**config.mk**
```make
export PLATFORM = ihp-sg13g2
export DESIGN_NAME = writeback_arbiter
export DESIGN_NICKNAME = d
export VERILOG_FILES = /design/src/rtl/writeback_arbiter.sv
export SDC_FILE = /design/constraint.sdc
export NUM_CORES = 1
export LEC_CHECK = 0
export ABC_CLOCK_PERIOD_IN_PS = 1200
export BUFFER_PORTS_ARGS = -buffer_cell sg13g2_buf_2
export CORE_MARGIN = 20
export CORE_UTILIZATION = 52
export DETAILED_ROUTE_END_ITERATION = 7
export PLACE_DENSITY = 0.91
export SLEW_MARGIN = 20
export SYNTH_ARGS = -nofsm -noshare
export SYNTH_HDL_FRONTEND = slang
export SYNTH_SLANG_ARGS = --single-unit
```
**constraint.sdc**
```tcl
create_clock -name clk -period 1.2 [get_ports clk]
set_input_delay 0.06 -clock clk [delete_from_list [all_inputs] [get_ports clk]]
set_output_delay 0.06 -clock clk [all_outputs]
set_load 0.01 [all_outputs]
```
**src/rtl/writeback_arbiter.sv**
```systemverilog
`default_nettype none
// ============================================================================
//  Module      : writeback_arbiter
//  Description : Merges N_SRC execution-unit result streams into the single
//                register-file write port, one write per cycle, and keeps a
//                pending-write scoreboard that decode queries for RAW hazards.
//  Revision    : 1.0  initial release
// ============================================================================
module writeback_arbiter #(
  parameter int N_SRC     = 3,
  parameter bit RR_ENABLE = 1'b1
) (
  input  logic                  clk,
  input  logic                  reset_n,
  input  logic [N_SRC-1:0]      src_valid,
  output logic [N_SRC-1:0]      src_ready,
  input  logic [5*N_SRC-1:0]    src_rd,
  input  logic [32*N_SRC-1:0]   src_data,
  input  logic                  issue_valid,
  input  logic [4:0]            issue_rd,
  input  logic [4:0]            query_rs1,
  input  logic [4:0]            query_rs2,
  output logic                  rs1_busy,
  output logic                  rs2_busy,
  output logic                  reg_wren,
  output logic [4:0]            write_address,
  output logic [31:0]           write_data
);

  localparam int PTR_W = (N_SRC > 1) ? $clog2(N_SRC) : 1;

  logic [PTR_W-1:0] rr_ptr;
  logic [PTR_W-1:0] rr_next;
  logic [PTR_W-1:0] grant_idx;
  logic             grant_valid;
  logic             handshake;
  logic [4:0]       grant_rd;
  logic [31:0]      grant_data;
  logic [31:0]      busy;
  logic [31:0]      busy_next;

  // Pick one valid source: scan from rr_ptr (round robin) or from 0 (fixed priority)
  always_comb begin : arbitration
    int idx;
    idx         = 0;
    grant_valid = 1'b0;
    grant_idx   = '0;
    for (int k = 0; k < N_SRC; k++) begin
      if (RR_ENABLE) idx = (int'(rr_ptr) + k) % N_SRC;
      else           idx = k;
      if (!grant_valid && src_valid[idx]) begin
        grant_valid = 1'b1;
        grant_idx   = PTR_W'(idx);
      end
    end
    // Ready is suppressed during reset so no source believes it was accepted
    handshake  = grant_valid & reset_n;
    src_ready  = handshake ? (N_SRC'(1) << grant_idx) : '0;
    grant_rd   = src_rd[int'(grant_idx)*5 +: 5];
    grant_data = src_data[int'(grant_idx)*32 +: 32];
    rr_next    = (grant_idx == PTR_W'(N_SRC-1)) ? '0 : grant_idx + 1'b1;
  end

  // Scoreboard next state: clear the landing write first so a same-edge issue wins
  always_comb begin
    busy_next = busy;
    if (reg_wren) busy_next[write_address] = 1'b0;
    if (issue_valid && (issue_rd != 5'd0)) busy_next[issue_rd] = 1'b1;
    busy_next[0] = 1'b0;
  end

  // Write stage, round-robin pointer and scoreboard registers
  always_ff @(posedge clk or negedge reset_n) begin
    if (!reset_n) begin
      reg_wren      <= 1'b0;
      write_address <= 5'd0;
      write_data    <= 32'd0;
      rr_ptr        <= '0;
      busy          <= 32'd0;
    end else begin
      reg_wren <= handshake && (grant_rd != 5'd0);
      if (handshake) begin
        write_address <= grant_rd;
        write_data    <= grant_data;
        rr_ptr        <= rr_next;
      end
      busy <= busy_next;
    end
  end

  // Hazard query: plain lookup, no bypass from the landing write
  always_comb begin
    rs1_busy = busy[query_rs1];
    rs2_busy = busy[query_rs2];
  end

endmodule
`default_nettype wire

```
* Yosys cells after proc, flatten, opt, wreduce, memory -nomap -nowiden
Cells that the tools add are included.
** Storage, ports and cells
- Word-level logic and storage cells :: 66
- Bits of input ports :: 132
- Register bits after elaboration :: 71
** Cells by class
- Magnitude comparators :: 9
- Multipliers :: 1
- Bitwise operators :: 4
- Divide/modulo/power cells :: 3
- Reduce and logical (&&, ||, !) cells :: 10
- Mux-type cells :: 27
- $add $sub $neg :: 3
- Eq/ne operators :: 1
- Shift-type cells :: 3
** Operators with widths (count)
- $lt A32 B4 Y1 const B :: 3
- $shiftx A96 B8 Y32 :: 1
- $mod A32 B3 Y32 const B :: 2
- $mux W32 :: 2
- $and A32 B32 Y32 :: 1
- $mod A3 B3 Y32 const B :: 1
- $not A32 Y32 :: 1
- $or A32 B32 Y32 :: 1
- $lt A5 B6 Y1 const B :: 4
- $shiftx A15 B6 Y5 :: 1
- $mux W1 :: 13
- $bmux W1 S5 :: 2
- $demux W1 S5 :: 2
- $ge A5 B1 Y1 const B :: 2
- $reduce_bool A5 Y1 :: 2
- $mux W2 :: 4
- $bmux W1 S2 :: 3
- $logic_and A1 B1 Y1 :: 6
- $mul A2 B3 Y5 const B :: 1
- $add A2 B1 Y3 const B :: 1
- $add A2 B2 Y3 const B :: 1
- $mux W3 :: 1
- $shl A1 B2 Y3 const A :: 1
- $add A2 B1 Y2 const B :: 1
- 3 further kinds :: 4

* Depth between registers and ports, before layout
Gate-level depths: netlist of the first run.
- Word-level depth :: 15
- Depth in mapped cells :: 9
- Mapped depth without buffers :: 6

* Least setup slack after synthesis of the first run
Ideal clock, no wire load.
- Path kind :: flip-flop to flip-flop
- Start :: register rr_ptr[1]
- End :: register write_data[23]
- Cell stages (with the launch flop) :: 10
- Library setup time :: 0.117 ns
- Period minus slack after synthesis :: 1.093 ns
- Data arrival time :: 0.976 ns
- Required time :: 1.083 ns
- Path slack :: 0.107 ns
- Buffers on the path :: 3
- Path through :: dfrbpq_1 buf_16 nand2b_2 a21o_1 and2_1 buf_8 buf_8 nor2_1 nor4_2 a21o_1
** Between the ends
- Cells in the longest elaborated chain, start to end :: 12
** RTL lines
- start, declared :: line 32 : logic [PTR_W-1:0] rr_ptr;
- start signal, assigned :: line 85 : rr_ptr <= rr_next;
- parallel branches: the longest is 12 deep, another holds $mod A32 B3 Y32
- end signal, assigned :: line 84 : write_data <= grant_data;
- end, declared :: line 27 : output logic [31:0] write_data
Several ways; the timed one is not identified. The select of a mux whose other input is x is not followed.
A chain may end at the register's enable or synchronous reset.

* Worst setup path in the final report of the first run
- Start :: register rr_ptr[1]
- End :: output port src_ready[2]
** Between the ends
- Cells in the longest elaborated chain, start to end :: 13
** RTL lines
- parallel branches: the longest is 12 deep, another holds $mod A32 B3 Y32
- $mux W3 * :: line 58 : src_ready = handshake ? (N_SRC'(1) << grant_idx) : '0;
- end, declared :: line 16 : output logic [N_SRC-1:0] src_ready,
Every way passes the cells marked *. The select of a mux whose other input is x is not followed.

==> results of run 1 <==
## worst max path at each step
| stage | start | end | cells after the start |
|---|---|---|---|
| finish | rr_ptr[1] | src_ready[2] | 7 |
| global route | rr_ptr[1] | src_ready[2] | 7 |
| CTS | busy[4] | rs1_busy | 6 |
| detailed placement | rr_ptr[1] | write_data[10] | 9 |
| global placement | rr_ptr[0] | write_data[30] | 7 |
| floorplan | rr_ptr[1] | write_data[23] | 9 |
## flip-flops by register name, summed over array words and instances, names as in the netlist
register       flops
write_data        32
busy              31
write_address      5
rr_ptr             2
reg_wren           1
## cell type report
cell class              count  area (µm²)
repair buffers            297        3340
multi-input cells         331        4160
flip-flops and latches     71        3510
fillers                   532        3590
clock inverters             9        49.0
clock buffers              17         392
inverters                  11        59.9
## kinds of logic after synthesis
family | share of synthesized area, %
AND/OR/NAND/NOR | 24.3
XOR/XNOR | 0.178
flip-flops | 42.6
AO/OA/AOI/OAI | 14.8
buffers and inverters | 7.77
multiplexers | 10.4
## placed cells by master, fill, tap and decap left out, drive strengths merged
cell type and count:
nor4 32, mux2 9, buf 275, a21o 36, o21ai 68, inv 20
and2 5, nor2 102, nor3 1, a221oi 4, mux4 18, nor2b 5
a22oi 3, nand3b 4, xor2 1, nand2b 8, nand2 18, a21oi 5
nand4 1, or2 4, dfrbpq 71, nand3 7, dlygate4sd3 39
## metrics by stage
stage	instance area [µm²]	hold slack [ps]	setup slack, ps	power (mW)	std cells
after floorplan	8170	157	107	5.62	449
after global placement	9840	293	71.7	6.28	648
after detailed placement	9840	299	-15.1	6.39	648
after CTS	11100	1.28	-24.5	8.27	718
after global routing	11500	-14.0	-108	8.82	736
final	11500	8.31	-64.5	8.51	736
## worst register-to-register path, stage by stage, from the launching register on
cell and delay (ps):
dfrbpq_2 200, nand2b_2 110, a21o_1 130, and2_2 140
buf_8 90, buf_16 80, buf_8 70, nor2_2 40
nor4_2 170, a21o_1 110
## where the power goes
group	switching [mW]	internal [mW]	total, mW
combinational	1.04	1.23	2.27
clock	0.677	1.03	1.70
sequential	0.396	4.14	4.54
total	2.11	6.40	8.51
## repair_timing
action	CTS	global route
hold buffers	32	7
setup endpoints to repair	11	35
hold endpoints to repair	31	7
setup buffers	13	11
resized for setup	36	35
pin swaps	7	9
gates cloned	0	0
## metal layers
layer | vias to the layer above | wire length, µm
Metal1 | 2235 | -
Metal2 | 2322 | 12900
Metal3 | 350 | 10300
Metal4 | 7 | 2480
Metal5 | - | 19
==> impl_results.md, run 1 <==
- Core Util, Final: 76.2%
- Metal4 GRT Util: 0.505%
- Initial Utilization: 54.1%
- Layout area overhead: 40.8%
- Initial DRC count: 487
- Crit Path Class: flop to output port
- Arr. time, crit path: 1200 ps
- Total GRT Usage: 11.2%
- Post-route antenna net violation count: 0
- CP Max Fanout: 3
- Slew Limit Fails: 0
- H-tree levels: 4
- FF+latch count, synth: 71
- Dominant delay contributor by cell family on the critical path: simple AND/OR/NAND/NOR gates
- Skew final: 5.43 ps
- Hold Fails Final Rpt: 0
- HP Class: input port to flop
- Row count: 32
- Synth top area share: 42.6%
- Relative slew slack: 87.2%
- CTS max path bufs: 2
- Period Utilization, post-route: 105%
- Distinct cells, synth: 31
- Gpl congestion: 0.628
- I/O pin cnt: 175
- GRT Residual Overflow: 0
- Nets: 861
- Root Driver: buf_4
- Worst skew pair latency: 330 ps
- Port Buf Inserts: 174
- Number of global-route vias before repair: 4616
- Post-route DRC: 0
- CTS Sinks: 71
- Die area: 0.0273 mm²
- R2R Setup Slk: -40 ps
- Peak supply drop: 11.8 mV
- RSZ-0062 raised after global routing: yes
- Max-cap violations: 0
- Fmax achieved: 0.791 GHz
- Vias: 4914
- Max-fanout violation count: 1
- Setup_tns: -354 ps
- Total CTS buffers: 17
- Pwr/cell area: 740 mW/mm²
- Post-Syn Nets: 581
- Synth area leaders: dfrbpq_1 (43%), mux4_1 (8.4%), nor4_2 (7.7%)
- Top FF cell, synth: dfrbpq_1
- Most frequent CP cell: buf_8
- DR vias/cell: 6.68
- Tightest Pin Transition: 320 ps
- Drt total wl: 25700 µm
- Gate Count Post-Synth: 449
- CP required: 1140 ps
- Startpoint types: flop
- Failing checks: fanout limit, setup timing
- Setup-failing EPs final: 18
- Antenna diodes: 0
- First-pass GRT wire length: 33800 µm
- Final min period: 1260 ps
- Reg-to-Reg End: write_data[3]
- Die Span Y: 165 µm
- Syn_area_per_cell: 18.2 µm²
- GR peak layer: Metal2
- Tap Count: 0
- Metal3 Use GR: 16.6%
- GR Util Metal2: 29.4%
- CP bufs+invs: 3
- HP Start: src_data[73]
- Reg clk slew, reported paths: 30 ps
- Largest area contributor in the netlist: dfrbpq_1
- Most frequent cell after synthesis: nor2_1
- Hold endpoint: write_data[9]
- Status: complete, but fails checks
- Drt pass-1 iters: 4
- Hold Path Stages: 4
- Routed WL per cell: 34.9 µm
- YS warnings: 1
- Reg2Reg Launch Point: rr_ptr[1]
- Final WS setup: -64.5 ps
- Crit. End Element: output port
- Most frequent cells after synthesis: nor2_1 (73), dfrbpq_1 (71), o21ai_1 (68)
- Synth Cell Area: 0.00817 mm²
- Die W: 165 µm
- DP Wirelength: 17100 µm
- Core ar.: 0.0151 mm²
- Reg2Reg Depth: 9
- Pleak: 349 nW
- Initial antenna violation count: 0
- Largest net degree at the start of global routing: 17
- CTS tree: done
- Register area share after synthesis: 42.6%
- Share of cells above drive strength 1: 43.9%
- Slowest CP cell: dfrbpq_2
- Max stage delay on crit path: 200 ps
- Cells along the critical path: nand2b_2 -> a21o_1 -> and2_2 -> buf_8 -> buf_8 -> nor2_2 -> buf_2
(Power assumes the default switching activity.)
==> run 2, diff against run 1 <==
Settings changed: ABC_AREA from default to 1, RECOVER_POWER from default to 100.
==> impl_results.md, run 2 <==
- Total GRT Usage: 16.2%
- Worst setup startpoint: rr_ptr[0]
- CTS Sinks: 71
- DP Wirelength: 18600 µm
- Most frequent cells in the layout: buf_2 (149), o21ai_1 (123), buf_1 (109), inv_1 (88), dlygate4sd3_1 (71)
- Slew Limit Fails: 0
- I/O pin cnt: 175
- Synth area leaders: dfrbpq_1 (43%), o21ai_1 (14%), nand3_1 (7.1%)
- YS warnings: 1
- CTS max path bufs: 2
- Reg-to-Reg End: write_data[25]
- Largest registers: write_data: 32 flops, busy: 31 flops, write_address: 5 flops
- Vias: 7200
- GR peak layer: Metal2
- CP Max Fanout: 6
- Switching Power: 5.49 mW
- Max-fanout violation count: 1
- Main combinational cell family by area after synthesis: simple AND/OR/NAND/NOR gates
- Peak supply drop: 17.2 mV
- P_int: 9.13 mW
- Antenna diodes: 0
- Final min period: 2000 ps
- Post-DP Area: 0.0101 mm²
- Row count: 32
- Root Driver: buf_4
- Worst skew pair latency: 340 ps
- Relative slew slack: 87.2%
- Metal3 Use GR: 22.8%
- Core Util, Final: 82.6%
- Tightest Pin Transition: 322 ps
- Reg2Reg Depth: 15
- Skew final: 8.78 ps
- Post-route DRC: 0
- Startpoint types: flop
- Hold Fails Final Rpt: 0
- GRT Residual Overflow: 0
- Die area: 0.0273 mm²
- CP required: 1370 ps
- Drt total wl: 38900 µm
- Crit Path Class: flop to flop
- Gpl congestion: 0.636
- Fillers: 437
- GR Util Metal2: 39.8%
- DR vias/cell: 7.50
- Tap Count: 0
- Pleak: 321 nW
- Worst setup endpoint: write_data[25]
- First-pass GRT wire length: 47800 µm
- Syn_area_per_cell: 13.4 µm²
- Synth Cell Area: 0.00815 mm²
- Layout area overhead: 53.1%
- Register area share after synthesis: 42.7%
- Port Buf Inserts: 174
- Pwr/cell area: 1170 mW/mm²
- Crit. End Element: flop
- Metal4 GRT Util: 4.81%
- Distinct cells, synth: 26
- Failing checks: fanout limit, setup timing
- Period Utilization, post-route: 167%
- Share of cells above drive strength 1: 27.4%
- Status: complete, but fails checks
- Final WS setup: -801 ps
- RSZ-0062 raised after global routing: yes
- Most frequent cells after synthesis: o21ai_1 (123), inv_1 (86), dfrbpq_1 (71)
- Comb power frac: 50.7%
- Initial Utilization: 54.0%
- Total CTS buffers: 17
- Nets: 1085
- H-tree levels: 4
- Fmax achieved: 0.500 GHz
- R2R Setup Slk: -800 ps
- Max reg flops: 32
- Multiplexer area fraction after synthesis: 0%
- Reg clk slew, reported paths: 40 ps
- Initial DRC count: 1294
- Largest reg by FF count: write_data
- Initial antenna violation count: 0
- Sw frac: 37.6%
- Top FF cell, synth: dfrbpq_1
- Synth top area share: 42.7%
- Most frequent cell after synthesis: o21ai_1
- Drt pass-1 iters: 5
- Largest area contributor in the netlist: dfrbpq_1
- Reg power frac: 36.8%
- Die Span Y: 165 µm
- Fin area: 0.0125 mm²
- Arr. time, crit path: 2170 ps
- Gate Count Post-Synth: 608
- Die W: 165 µm
- FF+latch count, synth: 71
- Xor-xnor portion of the synthesized cell area: 0.356%
- Max-cap violations: 0
- Largest net degree at the start of global routing: 17
- Clock power share: 12.4%
- Leading cell type in the layout, fill and taps excluded: buf_2
- Setup-failing EPs final: 45
- Reg2Reg Launch Point: rr_ptr[0]
- Core ar.: 0.0151 mm²
- CTS tree: done
- Routed WL per cell: 40.5 µm
- HP Class: input port to flop
- Post-Syn Nets: 740
- Number of global-route vias before repair: 6183
- Compound-gate portion of the synthesized area: 22.0%
- Post-route antenna net violation count: 0
- Post-synthesis simple-gate area fraction: 24.3%
[run 2: cell count changes in the layout (fill, tap and decap cells not counted), sizes merged, moves of 32 or more]
cell | before | now
nor2 | 102 | 36
nand3 | 7 | 64
a21oi | 5 | 49
nor4 | 32 | 0
dlygate4sd3 | 39 | 71
inv | 20 | 95
nand2b | 8 | 57
o21ai | 68 | 123
a21o | 36 | 2
nand2 | 18 | 57
[run 2: power by group through the flow]
stage,clock network (mW),registers (mW),logic (mW)
final,1.82,5.38,7.42
after global routing,1.88,5.42,7.66
after CTS,1.69,5.17,5.61
after detailed placement,0,5.19,4.40
after global placement,0,5.15,4.20
after floorplan,0,5.16,2.72
[run 2: worst min-delay path by stage]
stage	endpoint	cells after the start	start
after floorplan	busy[10]	0	reset_n
after global placement	write_data[15]	3	src_data[47]
after detailed placement	write_data[18]	3	src_data[50]
after CTS	write_data[15]	4	src_data[15]
after global routing	write_data[15]	4	src_data[15]
final	write_data[15]	4	src_data[15]
[run 2: layout make-up]
class	instances	area (µm²)	area share (%)
Multi-Input combinational cell	418	3910	31.3
Inverter	86	503	4.03
Timing Repair Buffer	359	4120	33.0
Clock inverter	9	49.0	0.393
Clock buffer	17	392	3.14
Sequential cell	71	3500	28.1
[run 2: timing repair]
item | CTS | global route
endpoints found under the setup margin | 45 | 45
endpoints found under the hold margin | 31 | 1
resized for setup | 53 | 45
pin swaps | 18 | 35
hold buffers | 70 | 1
setup buffers | 40 | 17
[run 2: cells by family (layout without fill, tap and decap cells)]
group | count (synthesis) | in the layout
flip-flops | 71 | 71
AO/OA/AOI/OAI | 192 | 192
buffers and inverters | 119 | 471
AND/OR/NAND/NOR | 224 | 224
XOR/XNOR | 2 | 2
[run 2: worst max-delay path, stage by stage, from the launching register on]
cell and delay, ps:
dfrbpq_2 220, xnor2_1 210, nand2_1 120, nand2_2 70, nor2_2 80, nand3_1 160
nand2_2 80, buf_2 100, nor2_2 70, buf_2 100, buf_8 90, buf_8 80
buf_1 90, nand2b_2 40, nand3_1 130, o21ai_1 210
[run 2: layer usage]
metal	vias to the layer above	wire (µm)
Metal1	2772	-
Metal2	3291	15200
Metal3	1032	14500
Metal4	105	8390
Metal5	-	744
[run 2: through the flow]
step	setup TNS [ps]	power [mW]	cells	hold WS (ps)	worst slack (ps)
2_1_floorplan	-2030	7.88	608	157	-81.5
3_3_place_gp	-3020	9.35	832	270	-136
3_5_place_dp	-6570	9.59	832	277	-250
4_1_cts	-9630	12.5	951	0.0784	-326
5_1_grt	-27160	15.0	960	2.28	-820
6_report	-25770	14.6	960	23.3	-801
==> run 3, diff against run 2 <==
Settings changed: ABC_CLOCK_PERIOD_IN_PS 1200 to 1750, CORE_UTILIZATION 52 to 47, PLACE_DENSITY 0.91 to 0.87.
Clock period 1.2 ns to 1.75 ns, I/O delays scaled along.
==> impl_results.md, run 3 (synthesis gave the netlist of run 2 again) <==
- Failing checks: fanout limit
- Core ar.: 0.0168 mm²
- CTS tree: done
- Slew Limit Fails: 0
- Number of global-route vias before repair: 4990
- Status: complete, but fails checks
- Tap Count: 0
- Dominant delay contributor by cell family on the critical path: simple AND/OR/NAND/NOR gates
- Gpl congestion: 0.643
- Largest registers: write_data: 32 flops, busy: 31 flops, write_address: 5 flops
- Final total power: 7.38 mW
- Routed WL per cell: 26.5 µm
- Arr. time, crit path: 1550 ps
- Tightest Pin Transition: 415 ps
- CTS max path bufs: 2
- Largest net degree at the start of global routing: 17
- CTS Sinks: 71
- GRT Residual Overflow: 0
- Die Span Y: 172 µm
- Reg clk slew, reported paths: 30 ps
- Drt pass-1 iters: 4
- DR vias/cell: 6.09
- Share of cells above drive strength 1: 21.0%
- Port Buf Inserts: 174
- Cells along the critical path: xnor2_1 -> nand2_1 -> nand2_2 -> nor2_2 -> nand3_1 -> nand2_2 -> nor2_2 -> buf_1 -> nand2_1 -> inv_1 -> buf_2
- CP required: 1660 ps
- Final min period: 1640 ps
- Nets: 998
- Max-fanout violation count: 1
- Pleak: 460 nW
- Total CTS buffers: 17
- Post-route antenna net violation count: 0
- Initial DRC count: 299
- Layout area overhead: 32.4%
- Max stage delay on crit path: 230 ps
- First-pass GRT wire length: 33800 µm
- Most frequent cells in the layout: buf_2 (140), o21ai_1 (123), inv_1 (95), buf_1 (91), dfrbpq_1 (70)
- Hold Slack: 12.8 ps
- Die area: 0.0295 mm²
- Startpoint types: flop
- Leading cell type in the layout, fill and taps excluded: buf_2
- CP bufs+invs: 3
- Max reg flops: 32
- Die W: 172 µm
- Setup_tns: 0 ps
- Slowest CP cell: dfrbpq_1
- Crit. End Element: output port
- Crit Path Class: flop to output port
- Root Driver: buf_4
- Antenna diodes: 0
- Initial antenna violation count: 0
- Period Utilization, post-route: 93.7%
- CP Max Fanout: 5
- Fillers: 846
- H-tree levels: 4
- Peak supply drop: 18.1 mV
- Initial Utilization: 48.4%
- Relative slew slack: 83.5%
- Vias: 5316
- Total GRT Usage: 10.3%
- Hold Fails Final Rpt: 0
- Fmax achieved: 0.610 GHz
- Skew final: 3.65 ps
- HP Class: input port to flop
- Drt total wl: 23100 µm
- DP Wirelength: 16900 µm
- Worst skew pair latency: 330 ps
- Largest reg by FF count: write_data
- Pwr/cell area: 684 mW/mm²
- Max-cap violations: 0
- Row count: 34
- Setup-failing EPs final: 0
- Core Util, Final: 64.1%
- Post-route DRC: 0
- I/O pin cnt: 175
[run 3: cell type report]
| cell class | count | area (µm²) | area share (%) |
|---|---|---|---|
| Clock buffer | 17 | 392 | 3.63 |
| Multi-Input combinational cell | 418 | 3800 | 35.3 |
| Timing Repair Buffer | 272 | 2600 | 24.1 |
| Clock inverter | 9 | 49.0 | 0.454 |
| Sequential cell | 71 | 3480 | 32.2 |
| Inverter | 86 | 468 | 4.34 |
[run 3: where the power goes]
part / total, mW / internal, mW / switching [mW]
combinational: 2.69 / 1.03 / 1.66
clock: 1.14 / 0.703 / 0.435
sequential: 3.55 / 3.19 / 0.364
total: 7.38 / 4.92 / 2.46
[run 3: path summary, 6_finish.rpt]
path	startpoint	endpoint	slack [ps]	depth (start not counted)
worst max-delay path	rr_ptr[1]	src_ready[0]	110	11
worst min register to register	write_data[6]	write_data[6]	290	2
worst min-delay path	src_data[26]	write_data[26]	10	4
min in group asynchronous	reset_n	write_address[2]	120	2
worst max register to register	rr_ptr[1]	write_data[29]	140	13
max in group asynchronous	reset_n	write_data[13]	930	5
[run 3: metal layers]
metal   GRT usage, %  vias to the layer above  wire (µm)
Metal5             0                        -         42
Metal4         0.361                        6       1610
Metal3          16.8                      295      10500
Metal2          25.1                     2419      11000
Metal1             -                     2596          -
[run 3: stage by stage]
| step | cells | setup WS (ps) | instance area, µm² |
|---|---|---|---|
| 2_1_floorplan | 608 | 442 | 8150 |
| 3_3_place_gp | 802 | 242 | 9730 |
| 3_5_place_dp | 802 | 155 | 9730 |
| 4_1_cts | 866 | 85.5 | 10800 |
| 5_1_grt | 873 | -4.81 | 10800 |
| 6_report | 873 | 111 | 10800 |
[run 3: tightest hold or removal path, cell delays in order]
cell and delay, ps:
buf_2 60, nand2b_1 80, nand3_1 50, o21ai_1 40
[run 3: what timing repair did]
action,in CTS,in global routing
hold endpoints to repair,29,3
setup endpoints to repair,1,13
setup buffers,1,4
hold buffers,37,3
pin swaps,2,1
gates resized for setup,0,1
